<file path="config.mk">
export PLATFORM = asap7
export DESIGN_NAME = alu_ctrl_q
export DESIGN_NICKNAME = d
export VERILOG_FILES = /design/src/rtl/alu_ctrl_q.sv
export SDC_FILE = /design/constraint.sdc
export NUM_CORES = 1
export LEC_CHECK = 0
export BUFFER_PORTS_ARGS = -buffer_cell BUFx4_ASAP7_75t_R
export CORE_MARGIN = 1
export CORE_UTILIZATION = 49
export CORNER = BC
export DETAILED_ROUTE_END_ITERATION = 8
export GPL_TIMING_DRIVEN = 1
export PLACE_DENSITY = 0.71
export SLEW_MARGIN = 20
export SYNTH_ARGS = -nofsm -noshare
export SYNTH_HDL_FRONTEND = slang
export SYNTH_SLANG_ARGS = --single-unit
export TNS_END_PERCENT = 50
</file>
<file path="constraint.sdc">
# times in ps, capacitances in fF
create_clock -name clk -period 220 [get_ports clk]
set_input_delay 33 -clock clk [delete_from_list [all_inputs] [get_ports clk]]
set_output_delay 33 -clock clk [all_outputs]
set_load 5 [all_outputs]
</file>
<file path="src/rtl/alu_ctrl_q.sv">
// ALU control decoder: decodes (opcode, funct) beats into ALU control fields
// and queues them in a small FIFO with an illegal-encoding error counter.
module alu_ctrl_q #(
    parameter int ALU_OP_W  = 4,
    parameter int DEPTH     = 2,
    parameter int ERR_CNT_W = 8
) (
    input  logic                 clk,
    input  logic                 rst_n,
    input  logic                 flush,
    input  logic                 in_valid,
    output logic                 in_ready,
    input  logic [5:0]           insop,
    input  logic [5:0]           insfunc,
    output logic                 out_valid,
    input  logic                 out_ready,
    output logic [ALU_OP_W-1:0]  alu_op,
    output logic [2:0]           cmp_mode,
    output logic                 use_imm,
    output logic                 illegal,
    output logic [ERR_CNT_W-1:0] err_cnt
);

    localparam int AW = $clog2(DEPTH);
    localparam int CW = AW + 1;

    typedef struct packed {
        logic [ALU_OP_W-1:0] alu_op;
        logic [2:0]          cmp_mode;
        logic                use_imm;
        logic                illegal;
    } entry_t;

    entry_t              mem_q [DEPTH];
    entry_t              dec;
    logic [AW-1:0]       wr_ptr_q, wr_ptr_d;
    logic [AW-1:0]       rd_ptr_q, rd_ptr_d;
    logic [CW-1:0]       count_q, count_d;
    logic [ERR_CNT_W-1:0] err_cnt_q, err_cnt_d;
    logic                full, push, pop;

    // Decode: anything not listed falls through to the illegal default.
    always_comb begin
        dec.alu_op   = ALU_OP_W'(4'd15);
        dec.cmp_mode = 3'd0;
        dec.use_imm  = 1'b0;
        dec.illegal  = 1'b1;
        case (insop)
            6'd0: begin
                dec.illegal = 1'b0;
                case (insfunc)
                    6'd0:    dec.alu_op = ALU_OP_W'(4'd7);
                    6'd2:    dec.alu_op = ALU_OP_W'(4'd6);
                    6'd40:   dec.alu_op = ALU_OP_W'(4'd0);
                    6'd41:   dec.alu_op = ALU_OP_W'(4'd8);
                    6'd42:   dec.alu_op = ALU_OP_W'(4'd1);
                    6'd43:   dec.alu_op = ALU_OP_W'(4'd9);
                    6'd44:   dec.alu_op = ALU_OP_W'(4'd2);
                    6'd45:   dec.alu_op = ALU_OP_W'(4'd3);
                    6'd46:   dec.alu_op = ALU_OP_W'(4'd4);
                    6'd47:   dec.alu_op = ALU_OP_W'(4'd5);
                    default: dec.illegal = 1'b1;
                endcase
            end
            6'd3, 6'd4, 6'd30, 6'd31, 6'd32, 6'd33: begin
                dec.illegal = 1'b0;
                dec.alu_op  = ALU_OP_W'(4'd1);
                case (insop)
                    6'd3:    dec.cmp_mode = 3'd1;
                    6'd4:    dec.cmp_mode = 3'd2;
                    6'd30:   dec.cmp_mode = 3'd3;
                    6'd31:   dec.cmp_mode = 3'd4;
                    6'd32:   dec.cmp_mode = 3'd5;
                    default: dec.cmp_mode = 3'd6;
                endcase
            end
            6'd10, 6'd43, 6'd53: begin
                dec.illegal = 1'b0;
                dec.use_imm = 1'b1;
                dec.alu_op  = ALU_OP_W'(4'd0);
            end
            6'd14: begin
                dec.illegal = 1'b0;
                dec.use_imm = 1'b1;
                dec.alu_op  = ALU_OP_W'(4'd2);
            end
            6'd15: begin
                dec.illegal = 1'b0;
                dec.use_imm = 1'b1;
                dec.alu_op  = ALU_OP_W'(4'd3);
            end
            6'd16: begin
                dec.illegal = 1'b0;
                dec.use_imm = 1'b1;
                dec.alu_op  = ALU_OP_W'(4'd4);
            end
            default: ;
        endcase
    end

    assign full      = (count_q == CW'(DEPTH));
    assign in_ready  = !full && !flush;
    assign out_valid = (count_q != '0);
    assign push      = in_valid && in_ready;
    assign pop       = out_valid && out_ready && !flush;

    always_comb begin
        wr_ptr_d  = wr_ptr_q;
        rd_ptr_d  = rd_ptr_q;
        count_d   = count_q;
        err_cnt_d = err_cnt_q;
        if (push) begin
            wr_ptr_d = wr_ptr_q + 1'b1;
        end
        if (pop) begin
            rd_ptr_d = rd_ptr_q + 1'b1;
        end
        case ({push, pop})
            2'b10:   count_d = count_q + 1'b1;
            2'b01:   count_d = count_q - 1'b1;
            default: count_d = count_q;
        endcase
        if (flush) begin
            wr_ptr_d = '0;
            rd_ptr_d = '0;
            count_d  = '0;
        end
        if (push && dec.illegal && (err_cnt_q != {ERR_CNT_W{1'b1}})) begin
            err_cnt_d = err_cnt_q + 1'b1;
        end
    end

    always_ff @(posedge clk or negedge rst_n) begin
        if (!rst_n) begin
            wr_ptr_q  <= '0;
            rd_ptr_q  <= '0;
            count_q   <= '0;
            err_cnt_q <= '0;
        end else begin
            wr_ptr_q  <= wr_ptr_d;
            rd_ptr_q  <= rd_ptr_d;
            count_q   <= count_d;
            err_cnt_q <= err_cnt_d;
        end
    end

    // Storage carries data only, so it is deliberately left out of reset.
    always_ff @(posedge clk) begin
        if (push) begin
            mem_q[wr_ptr_q] <= dec;
        end
    end

    assign alu_op   = out_valid ? mem_q[rd_ptr_q].alu_op   : '0;
    assign cmp_mode = out_valid ? mem_q[rd_ptr_q].cmp_mode : '0;
    assign use_imm  = out_valid ? mem_q[rd_ptr_q].use_imm  : 1'b0;
    assign illegal  = out_valid ? mem_q[rd_ptr_q].illegal  : 1'b0;
    assign err_cnt  = err_cnt_q;

endmodule

</file>
Word level (Yosys, flattened, before mapping) --
Memories as Yosys holds them, arrays and structs flattened. Cells that the tools add are included.
Storage, ports and cells: memories kept 1, RAM bits 18, word-level logic and storage cells 73, input port bits 17, output and inout port bits 19, register bits 12
Memories:
- mem_q | depth 2, bits a word 9, read ports 1, clocked after memory_dff 0, wr ports 1, RTL line 34 | entry_t mem_q [DEPTH];
Operators by class: reduce and logical (&&, ||, !) cells 19, $add $sub $neg 5, equality and inequality tests 25, muxes and demuxes 19
Operators by type and width (number):
- equality test 6 bit, second input constant | 12
- case mux 4 bit (10 select lines) | 1
- case mux 4 bit (6 select lines) | 1
- equality test 6 x 4 -> 1 bit, second input constant | 3
- equality test 6 x 5 -> 1 bit, second input constant | 3
- case mux 3 bit (5 select lines) | 1
- equality test 6 x 2 -> 1 bit, second input constant | 2
- logical NOT 6 bit | 2
- OR reduction 12 bit | 1
- OR reduction 6 bit | 2
- 2-to-1 mux 1 bit | 10
- OR reduction 10 bit | 1
- adder 8 x 1 -> 8 bit, second input constant | 1
- != test 8 bit, second input constant | 1
- equality test 6 x 3 -> 1 bit, second input constant | 1
- logical AND 1 bit | 6
- 2-to-1 mux 3 bit | 2
- nonzero test 2 bit | 3
- equality test 2 bit, second input constant | 2
- 2-to-1 mux 4 bit | 1
- case mux 2 bit (2 select lines) | 1
- nonzero test 3 bit | 1
- OR reduction 3 bit | 1
- adder 1 bit, second input constant | 2
- 6 further kinds | 7

Logic depth before layout (Yosys ltp) --
Gate-level depths: netlist of the first run.
depth in word-level cells 7, gate-level depth with buffers 7, depth with buffers taken out 5

Least setup slack after synthesis of the first run --
OpenSTA, ideal clock, no wires.
path kind register -> register, start register err_cnt_q[0], in the netlist err_cnt[0], end register err_cnt_q[5], in the netlist err_cnt[5], buffers on the path 1, data arrival time 191.3 ps, period minus slack after synthesis 206.1 ps, setup slack 13.9 ps, cell stages (with the launch flop) 7, cell sequence DFFASRHQNx1 -> OR5x2 -> OR4x1 -> NAND2x2 -> BUFx6f -> OR2x2 -> OA211x2
On the way: cells in the longest elaborated chain, start to end 2, elaborated cells on any way between the ends 3
Ends and longest elaborated chain:
- start: declaration | RTL line 39 | logic [ERR_CNT_W-1:0] err_cnt_q, err_cnt_d;
- start signal: assignment | RTL line 143 | err_cnt_q <= err_cnt_d;
- parallel branches: the longest is 2 deep, another holds adder 8 x 1 -> 8 bit
Parallel ways; which one is timed is not known. A chain may end at the register's enable or synchronous reset.

Worst setup path in the final report of the first run --
start register err_cnt_q[4], in the netlist err_cnt[4], end register err_cnt_q[5], in the netlist err_cnt[5]
The elaborated chain is that of the path after synthesis.

==> results.md, run 1 <==
* Post-DP HPWL at 448 microns
* Reg clk slew, reported paths at 24 ps
* Static leakage at 23.9 nW
* Setup violators final at 0
* Setup crit end kind: flip-flop
* CP Data Required Time at 245 ps
* Cell taking the most area after synthesis: DFFHQNx1
* H-tree Lvls at 2
* DR WL/cell at 1.56 microns
* Cell Pwr Density at 20,500 nW/um^2
* Routed WL at 577 microns
* Share of layout cells above drive strength 1 at 44.9%
* Initial drt markers at 60
* Io pins at 36
* Synth Area per Inst at 0.125 sq um
* Critical path type: flip-flop to flip-flop
* #FFs+latches synth at 30
* Vias in the first global route at 2,172
* Fmax at 4850 MHz
* HP Class: primary input to asynchronous set/reset pin
* Die X at 10.1 microns
* Layout Skew at 2.94 ps
* Max_cap viols at 0
* Reg2reg path depth at 5
* ANT cells at 0
* Routed vias at 2,413
* Drt first pass iters at 4
* Initial Utilization at 51.3%
* GRT Resource Usage Total at 7.38%
* CORE AREA at 63.0 sq um
* Crit-path max FO at 12
* Port bufs at 35
* Drc violations at 0
* Slew margin rel. at 75.7%
* Worst R2R End: err_cnt[5]$_DFFE_PN0P_
* Die area at 102 sq um
* Nets at 328
* Worst slew pin tran at 77.8 ps
* Data arrival, critical path at 231 ps
* GP Congestion at 0.522
* CTS max path bufs at 2
* CTS Buf Count at 5
* Postcts setup bufs at 0
* CTS tree: done
* Mapped cell area at 32.3 sq um
* Max VDD drop at 0.00517 V
* Critical path buffers and inverters at 0
* First-pass GRT wire length at 967 microns
* Critical Path Max Stage Delay at 52 ps
* Rows at 29
* Synthesis Warnings at 1
* Status: completed
* Unrepaired setup endpoints after global routing: no
* Flop2flop setup slack at 14 ps
* Main area contributors after synthesis: DFFHQNx1 16%, DFFASRHQNx1 14%, AO21x1 8.7%
* Gate Count Post-Synth at 259
* Clock Latency Late Sink at 38 ps
* Post-synthesis cell type count at 34
* Reg2reg start: err_cnt[4]$_DFFE_PN0P_
* Crit path cell chain: OR5x2, OR4x1, NAND2x2, OR2x2, OA211x2
* Root Driver: BUFx2
* Die Y at 10.1 microns
* Setup_tns at 0 ps
* Critical-path top delay cell: DFFASRHQNx1
* Period Utilization, post-route at 93.7%
* DRT antenna net count at 0
* FFs w/ async S/R, synth at 40.0%
* Hold Slack at 3.47 ps
* Top FF cell, synth: DFFHQNx1
* Fin crit period at 206 ps
* CP delay by family, top: simple AND/OR/NAND/NOR gates
* Largest net degree at the start of global routing at 20
* Nature of the critical path startpoint: flip-flop
* Final Slew Violations at 0
* Total grt overflow at 0
* Synth-to-layout area growth at 20.6%
* Register area share after synthesis at 30.3%
* Hold Vio Cnt, Final at 0
* Clk sink count at 30
* Routed vias/inst at 6.52
* Top cell type's share of synthesized area at 16.2%
-- kinds of logic after synthesis --
logic type	count (synthesis)	synth area share, %
AOI/OAI and AO/OA	94	35.3
xor gates and xnor gates	1	0.496
buffers and inverters	49	8.93
DFF	30	30.3
other	1	0.135
and+or+nand+nor	84	24.8
-- synth_stat cells, types with 4 or more instances --
library cell and number:
INVx1 33, AO21x1 32, NAND2x1 25, OA21x2 20, DFFHQNx1 18, AND2x2 15
OA211x2 14, DFFASRHQNx1 12, AND3x1 11, BUFx2 9, OR2x2 9, OA31x2 7
OAI21x1 6, OA221x2 5, AO32x1 4, BUFx3 4, NOR2x1 4, OR3x1 4
-- through the flow --
step	power, mW	utilization (%)	worst slack (ps)	cells	instance area, sq um
finish	0.799	61.9	13.9	370	39.0
global route	0.824	61.9	6.32	370	39.0
CTS	0.803	61.8	0.642	370	38.9
detailed placement	0.624	60.1	16.7	361	37.8
global placement	0.621	60.1	19.4	361	37.8
floorplan	0.542	-	13.9	270	32.8
-- registers in the layout (all words and copies together), names as in the netlist --
name,cells
count_q,2
err_cnt,8
mem_q,18
rd_ptr_q,1
wr_ptr_q,1
-- repair_timing --
action,in CTS,in global routing
hold endpoints to repair,12,0
gates resized for setup,0,1
hold buffers,1,0
endpoints found under the setup margin,0,9
-- area by class of cell --
cell class / count / area [sq um]
repair buffers: 50 / 4.87
clock buffers: 7 / 0.919
flip-flops and latches: 30 / 9.80
multi-input cells: 179 / 19.7
tie cells: 12 / 0.525
fillers: 367 / 24.0
inverters: 33 / 1.44
well taps: 58 / 1.69
clock inverters: 1 / 0.0729
-- layer usage --
metal / part of all wire, % / GRT usage [%] / vias to the layer above / wire [microns]
M7: 0 / 0 / - / 0
M6: 0 / 0 / 0 / 0
M5: 3.1 / 2.75 / 0 / 18
M4: 10 / 2.72 / 18 / 59
M3: 46 / 13.7 / 142 / 265
M2: 40 / 17.0 / 1256 / 233
M1: - / - / 997 / -
-- worst register-to-register path: cells and delay by family, from the launching register on --
family	cells	stage delay [ps]
simple gates	4	123
flops	1	52
compound gates	1	18
-- layout by cell type (no fill, tap or decap), types with 4 or more instances in the layout --
cell and n:
BUFx4 35, INVx1 33, AO21x1 32, NAND2x1 24
OA21x2 20, DFFHQNx1 18, AND2x2 15, OA211x2 14
BUFx3 14, DFFASRHQNx1 12, TIEHIx1 12, AND3x1 11
OR2x2 9, OA31x2 7, OAI21x1 6, BUFx2 6
OA221x2 5, NOR2x1 4, AO32x1 4, OR3x1 4
-- report_power, final --
part	switching [mW]	internal, mW	leakage [nW]
Sequential	0.0246	0.252	3.85
Combinational	0.163	0.177	19.3
Clock	0.0787	0.104	0.810
-- worst max-delay path by stage --
stage,cells past startpoint,from,slack (ps),endpoint
finish,5,err_cnt[4]$_DFFE_PN0P_,14,err_cnt[5]$_DFFE_PN0P_
global route,4,count_q[0]$_DFFE_PN0P_,6,cmp_mode[0]
CTS,4,count_q[0]$_DFFE_PN0P_,0.6,alu_op[0]
detailed placement,6,insop[4],17,mem_q[0][5]$_DFFE_PP_
global placement,6,insop[4],19,mem_q[0][5]$_DFFE_PP_
floorplan,6,err_cnt[0]$_DFFE_PN0P_,14,err_cnt[5]$_DFFE_PN0P_
No activity file was read; power rests on OpenSTA's default activity.
==> run 2, diff against run 1 <==
--- a/config.mk
+++ b/config.mk
@@ -6,7 +6,8 @@
 export NUM_CORES = 1
 export LEC_CHECK = 0
 export BUFFER_PORTS_ARGS = -buffer_cell BUFx4_ASAP7_75t_R
-export CORE_MARGIN = 1
+export CORE_ASPECT_RATIO = 0.7
+export CORE_MARGIN = 0.5
 export CORE_UTILIZATION = 49
 export CORNER = BC
 export DETAILED_ROUTE_END_ITERATION = 8
==> results.md, run 2 (synthesis gave the netlist of run 1 again) <==
* Unrepaired setup endpoints after global routing: no
* Post-DP HPWL at 442 microns
* Crit-path max FO at 12
* Root Driver: BUFx2
* Clk sink count at 30
* Status: completed
* Period Utilization, post-route at 94.1%
* Critical path type: flip-flop to flip-flop
* CTS max path bufs at 2
* CORE AREA at 65.2 sq um
* Wl on M2 at 253 microns
* Routed vias/inst at 6.74
* Sequential share of power at 34.6%
* Worst slew pin tran at 74.6 ps
* Setup violators final at 0
* Nature of the critical path startpoint: flip-flop
* Nets at 326
* WL M3 at 251 microns
* Drc violations at 0
* Reg2reg path depth at 5
* Reg2reg start: err_cnt[4]$_DFFE_PN0P_
* Layout Skew at 3.65 ps
* DRT antenna net count at 0
* CTS Buf Count at 5
* Internal at 0.532 mW
* First-pass GRT wire length at 949 microns
* Final Slew Violations at 0
* Biggest register: mem_q
* Routed WL at 571 microns
* Static leakage at 23.7 nW
* HP Class: primary input to asynchronous set/reset pin
* CTS tree: done
* Clock Latency Late Sink at 38 ps
* GRT Resource Usage Total at 9.10%
* Largest register FFs at 18
* M4 WL at 52 microns
* Max VDD drop at 0.00555 V
* GP Congestion at 0.534
* Fin crit period at 207 ps
* Combinational share of power at 42.3%
* Port bufs at 35
* Commonest non-fill, non-tap cell in the layout: BUFx4
* Total grt overflow at 0
* ANT cells at 0
* Commonest cells after routing, fill and taps aside: 35 x BUFx4, 33 x INVx1, 32 x AO21x1, 24 x NAND2x1, 20 x OA21x2
* Final core occ at 59.1%
* Sw Ratio at 33.6%
* Cell Pwr Density at 20,800 nW/um^2
* Setup crit end kind: flip-flop
* Hold Vio Cnt, Final at 0
* Slew margin rel. at 76.7%
* DR WL/cell at 1.59 microns
* Sw Pwr at 0.269 mW
* Data arrival, critical path at 233 ps
* CP Data Required Time at 246 ps
* Die X at 10.7 microns
* Fmax at 4830 MHz
* Fillers at 384
* Io pins at 36
* Die Y at 7.80 microns
* Share of layout cells above drive strength 1 at 44.5%
* Initial drt markers at 66
* Reg clk slew, reported paths at 22 ps
* Rows at 25
* Flop2flop setup slack at 13 ps
* Synth-to-layout area growth at 19.3%
* Die area at 83.5 sq um
* Clock network power share at 23.1%
* Initial Utilization at 49.5%
* Vias in the first global route at 2,135
* Routed vias at 2,425
* Setup_tns at 0 ps
* H-tree Lvls at 2
* Drt first pass iters at 2
* Worst R2R End: err_cnt[5]$_DFFE_PN0P_
* Max_cap viols at 0
* Largest net degree at the start of global routing at 21
[run 2: cell types whose count changed in the layout (fill, tap and decap cells not counted)]
| cell | before | now |
|---|---|---|
| BUFx3 | 14 | 12 |
[run 2: critical path, stage by stage (launching register included)]
cell	delay, ps
DFFASRHQNx1	52
OR5x2	44
OR4x1	35
NAND2x2	24
OR2x2	21
OA211x2	18
[run 2: area by class of cell]
| type | instances | area (sq um) | area share, % |
|---|---|---|---|
| clock buffers | 7 | 0.919 | 2.38 |
| clock inverters | 1 | 0.0729 | 0.189 |
| inverters | 33 | 1.44 | 3.74 |
| multi-input cells | 179 | 19.7 | 51.0 |
| flip-flops and latches | 30 | 9.80 | 25.4 |
| well taps | 50 | 1.46 | 3.78 |
| tie cells | 12 | 0.525 | 1.36 |
| repair buffers | 48 | 4.69 | 12.2 |
[run 2: timing repair]
| item | in CTS | in global routing |
|---|---|---|
| hold buffers | 1 | 0 |
| gates resized for setup | 0 | 1 |
| endpoints found under the hold margin | 12 | 0 |
| endpoints found under the setup margin | 0 | 9 |
| setup buffers | 0 | 0 |
[run 2: per-stage QoR]
step,hold WS (ps),std cells,instance area (sq um),power (mW),setup WS (ps)
detailed placement,42.4,351,37.4,0.623,16.2
CTS,3.50,360,38.5,0.804,1.64
global route,2.56,360,38.6,0.826,5.69
floorplan,16.1,270,32.8,0.542,13.9
global placement,42.3,351,37.4,0.620,17.4
finish,4.26,360,38.6,0.802,13.1
[run 2: power groups by stage]
stage | Clock, mW | Sequential [mW] | Combinational (mW)
floorplan | 0 | 0.291 | 0.250
global placement | 0 | 0.284 | 0.336
detailed placement | 0 | 0.284 | 0.339
CTS | 0.187 | 0.277 | 0.340
global route | 0.194 | 0.280 | 0.352
finish | 0.185 | 0.277 | 0.339
[run 2: per-layer routing]
layer / vias to the layer above / track usage (%) / part of all wire (%)
M2: 1294 / 23.1 / 44
M4: 19 / 2.97 / 9.1
M5: 0 / 2.38 / 2.3
M3: 119 / 16.1 / 44
M1: 993 / - / -
M6: 0 / 0 / 0
M7: - / 0 / 0
[run 2: how the worst max path moves through the flow]
stage,startpoint,endpoint,slack [ps],cells after the start
floorplan,err_cnt[0]$_DFFE_PN0P_,err_cnt[5]$_DFFE_PN0P_,14,6
global placement,insop[4],mem_q[0][5]$_DFFE_PP_,17,6
detailed placement,insop[4],mem_q[0][5]$_DFFE_PP_,16,6
CTS,count_q[0]$_DFFE_PN0P_,alu_op[3],2,4
global route,count_q[1]$_DFFE_PN0P_,alu_op[2],6,3
finish,err_cnt[4]$_DFFE_PN0P_,err_cnt[5]$_DFFE_PN0P_,13,5
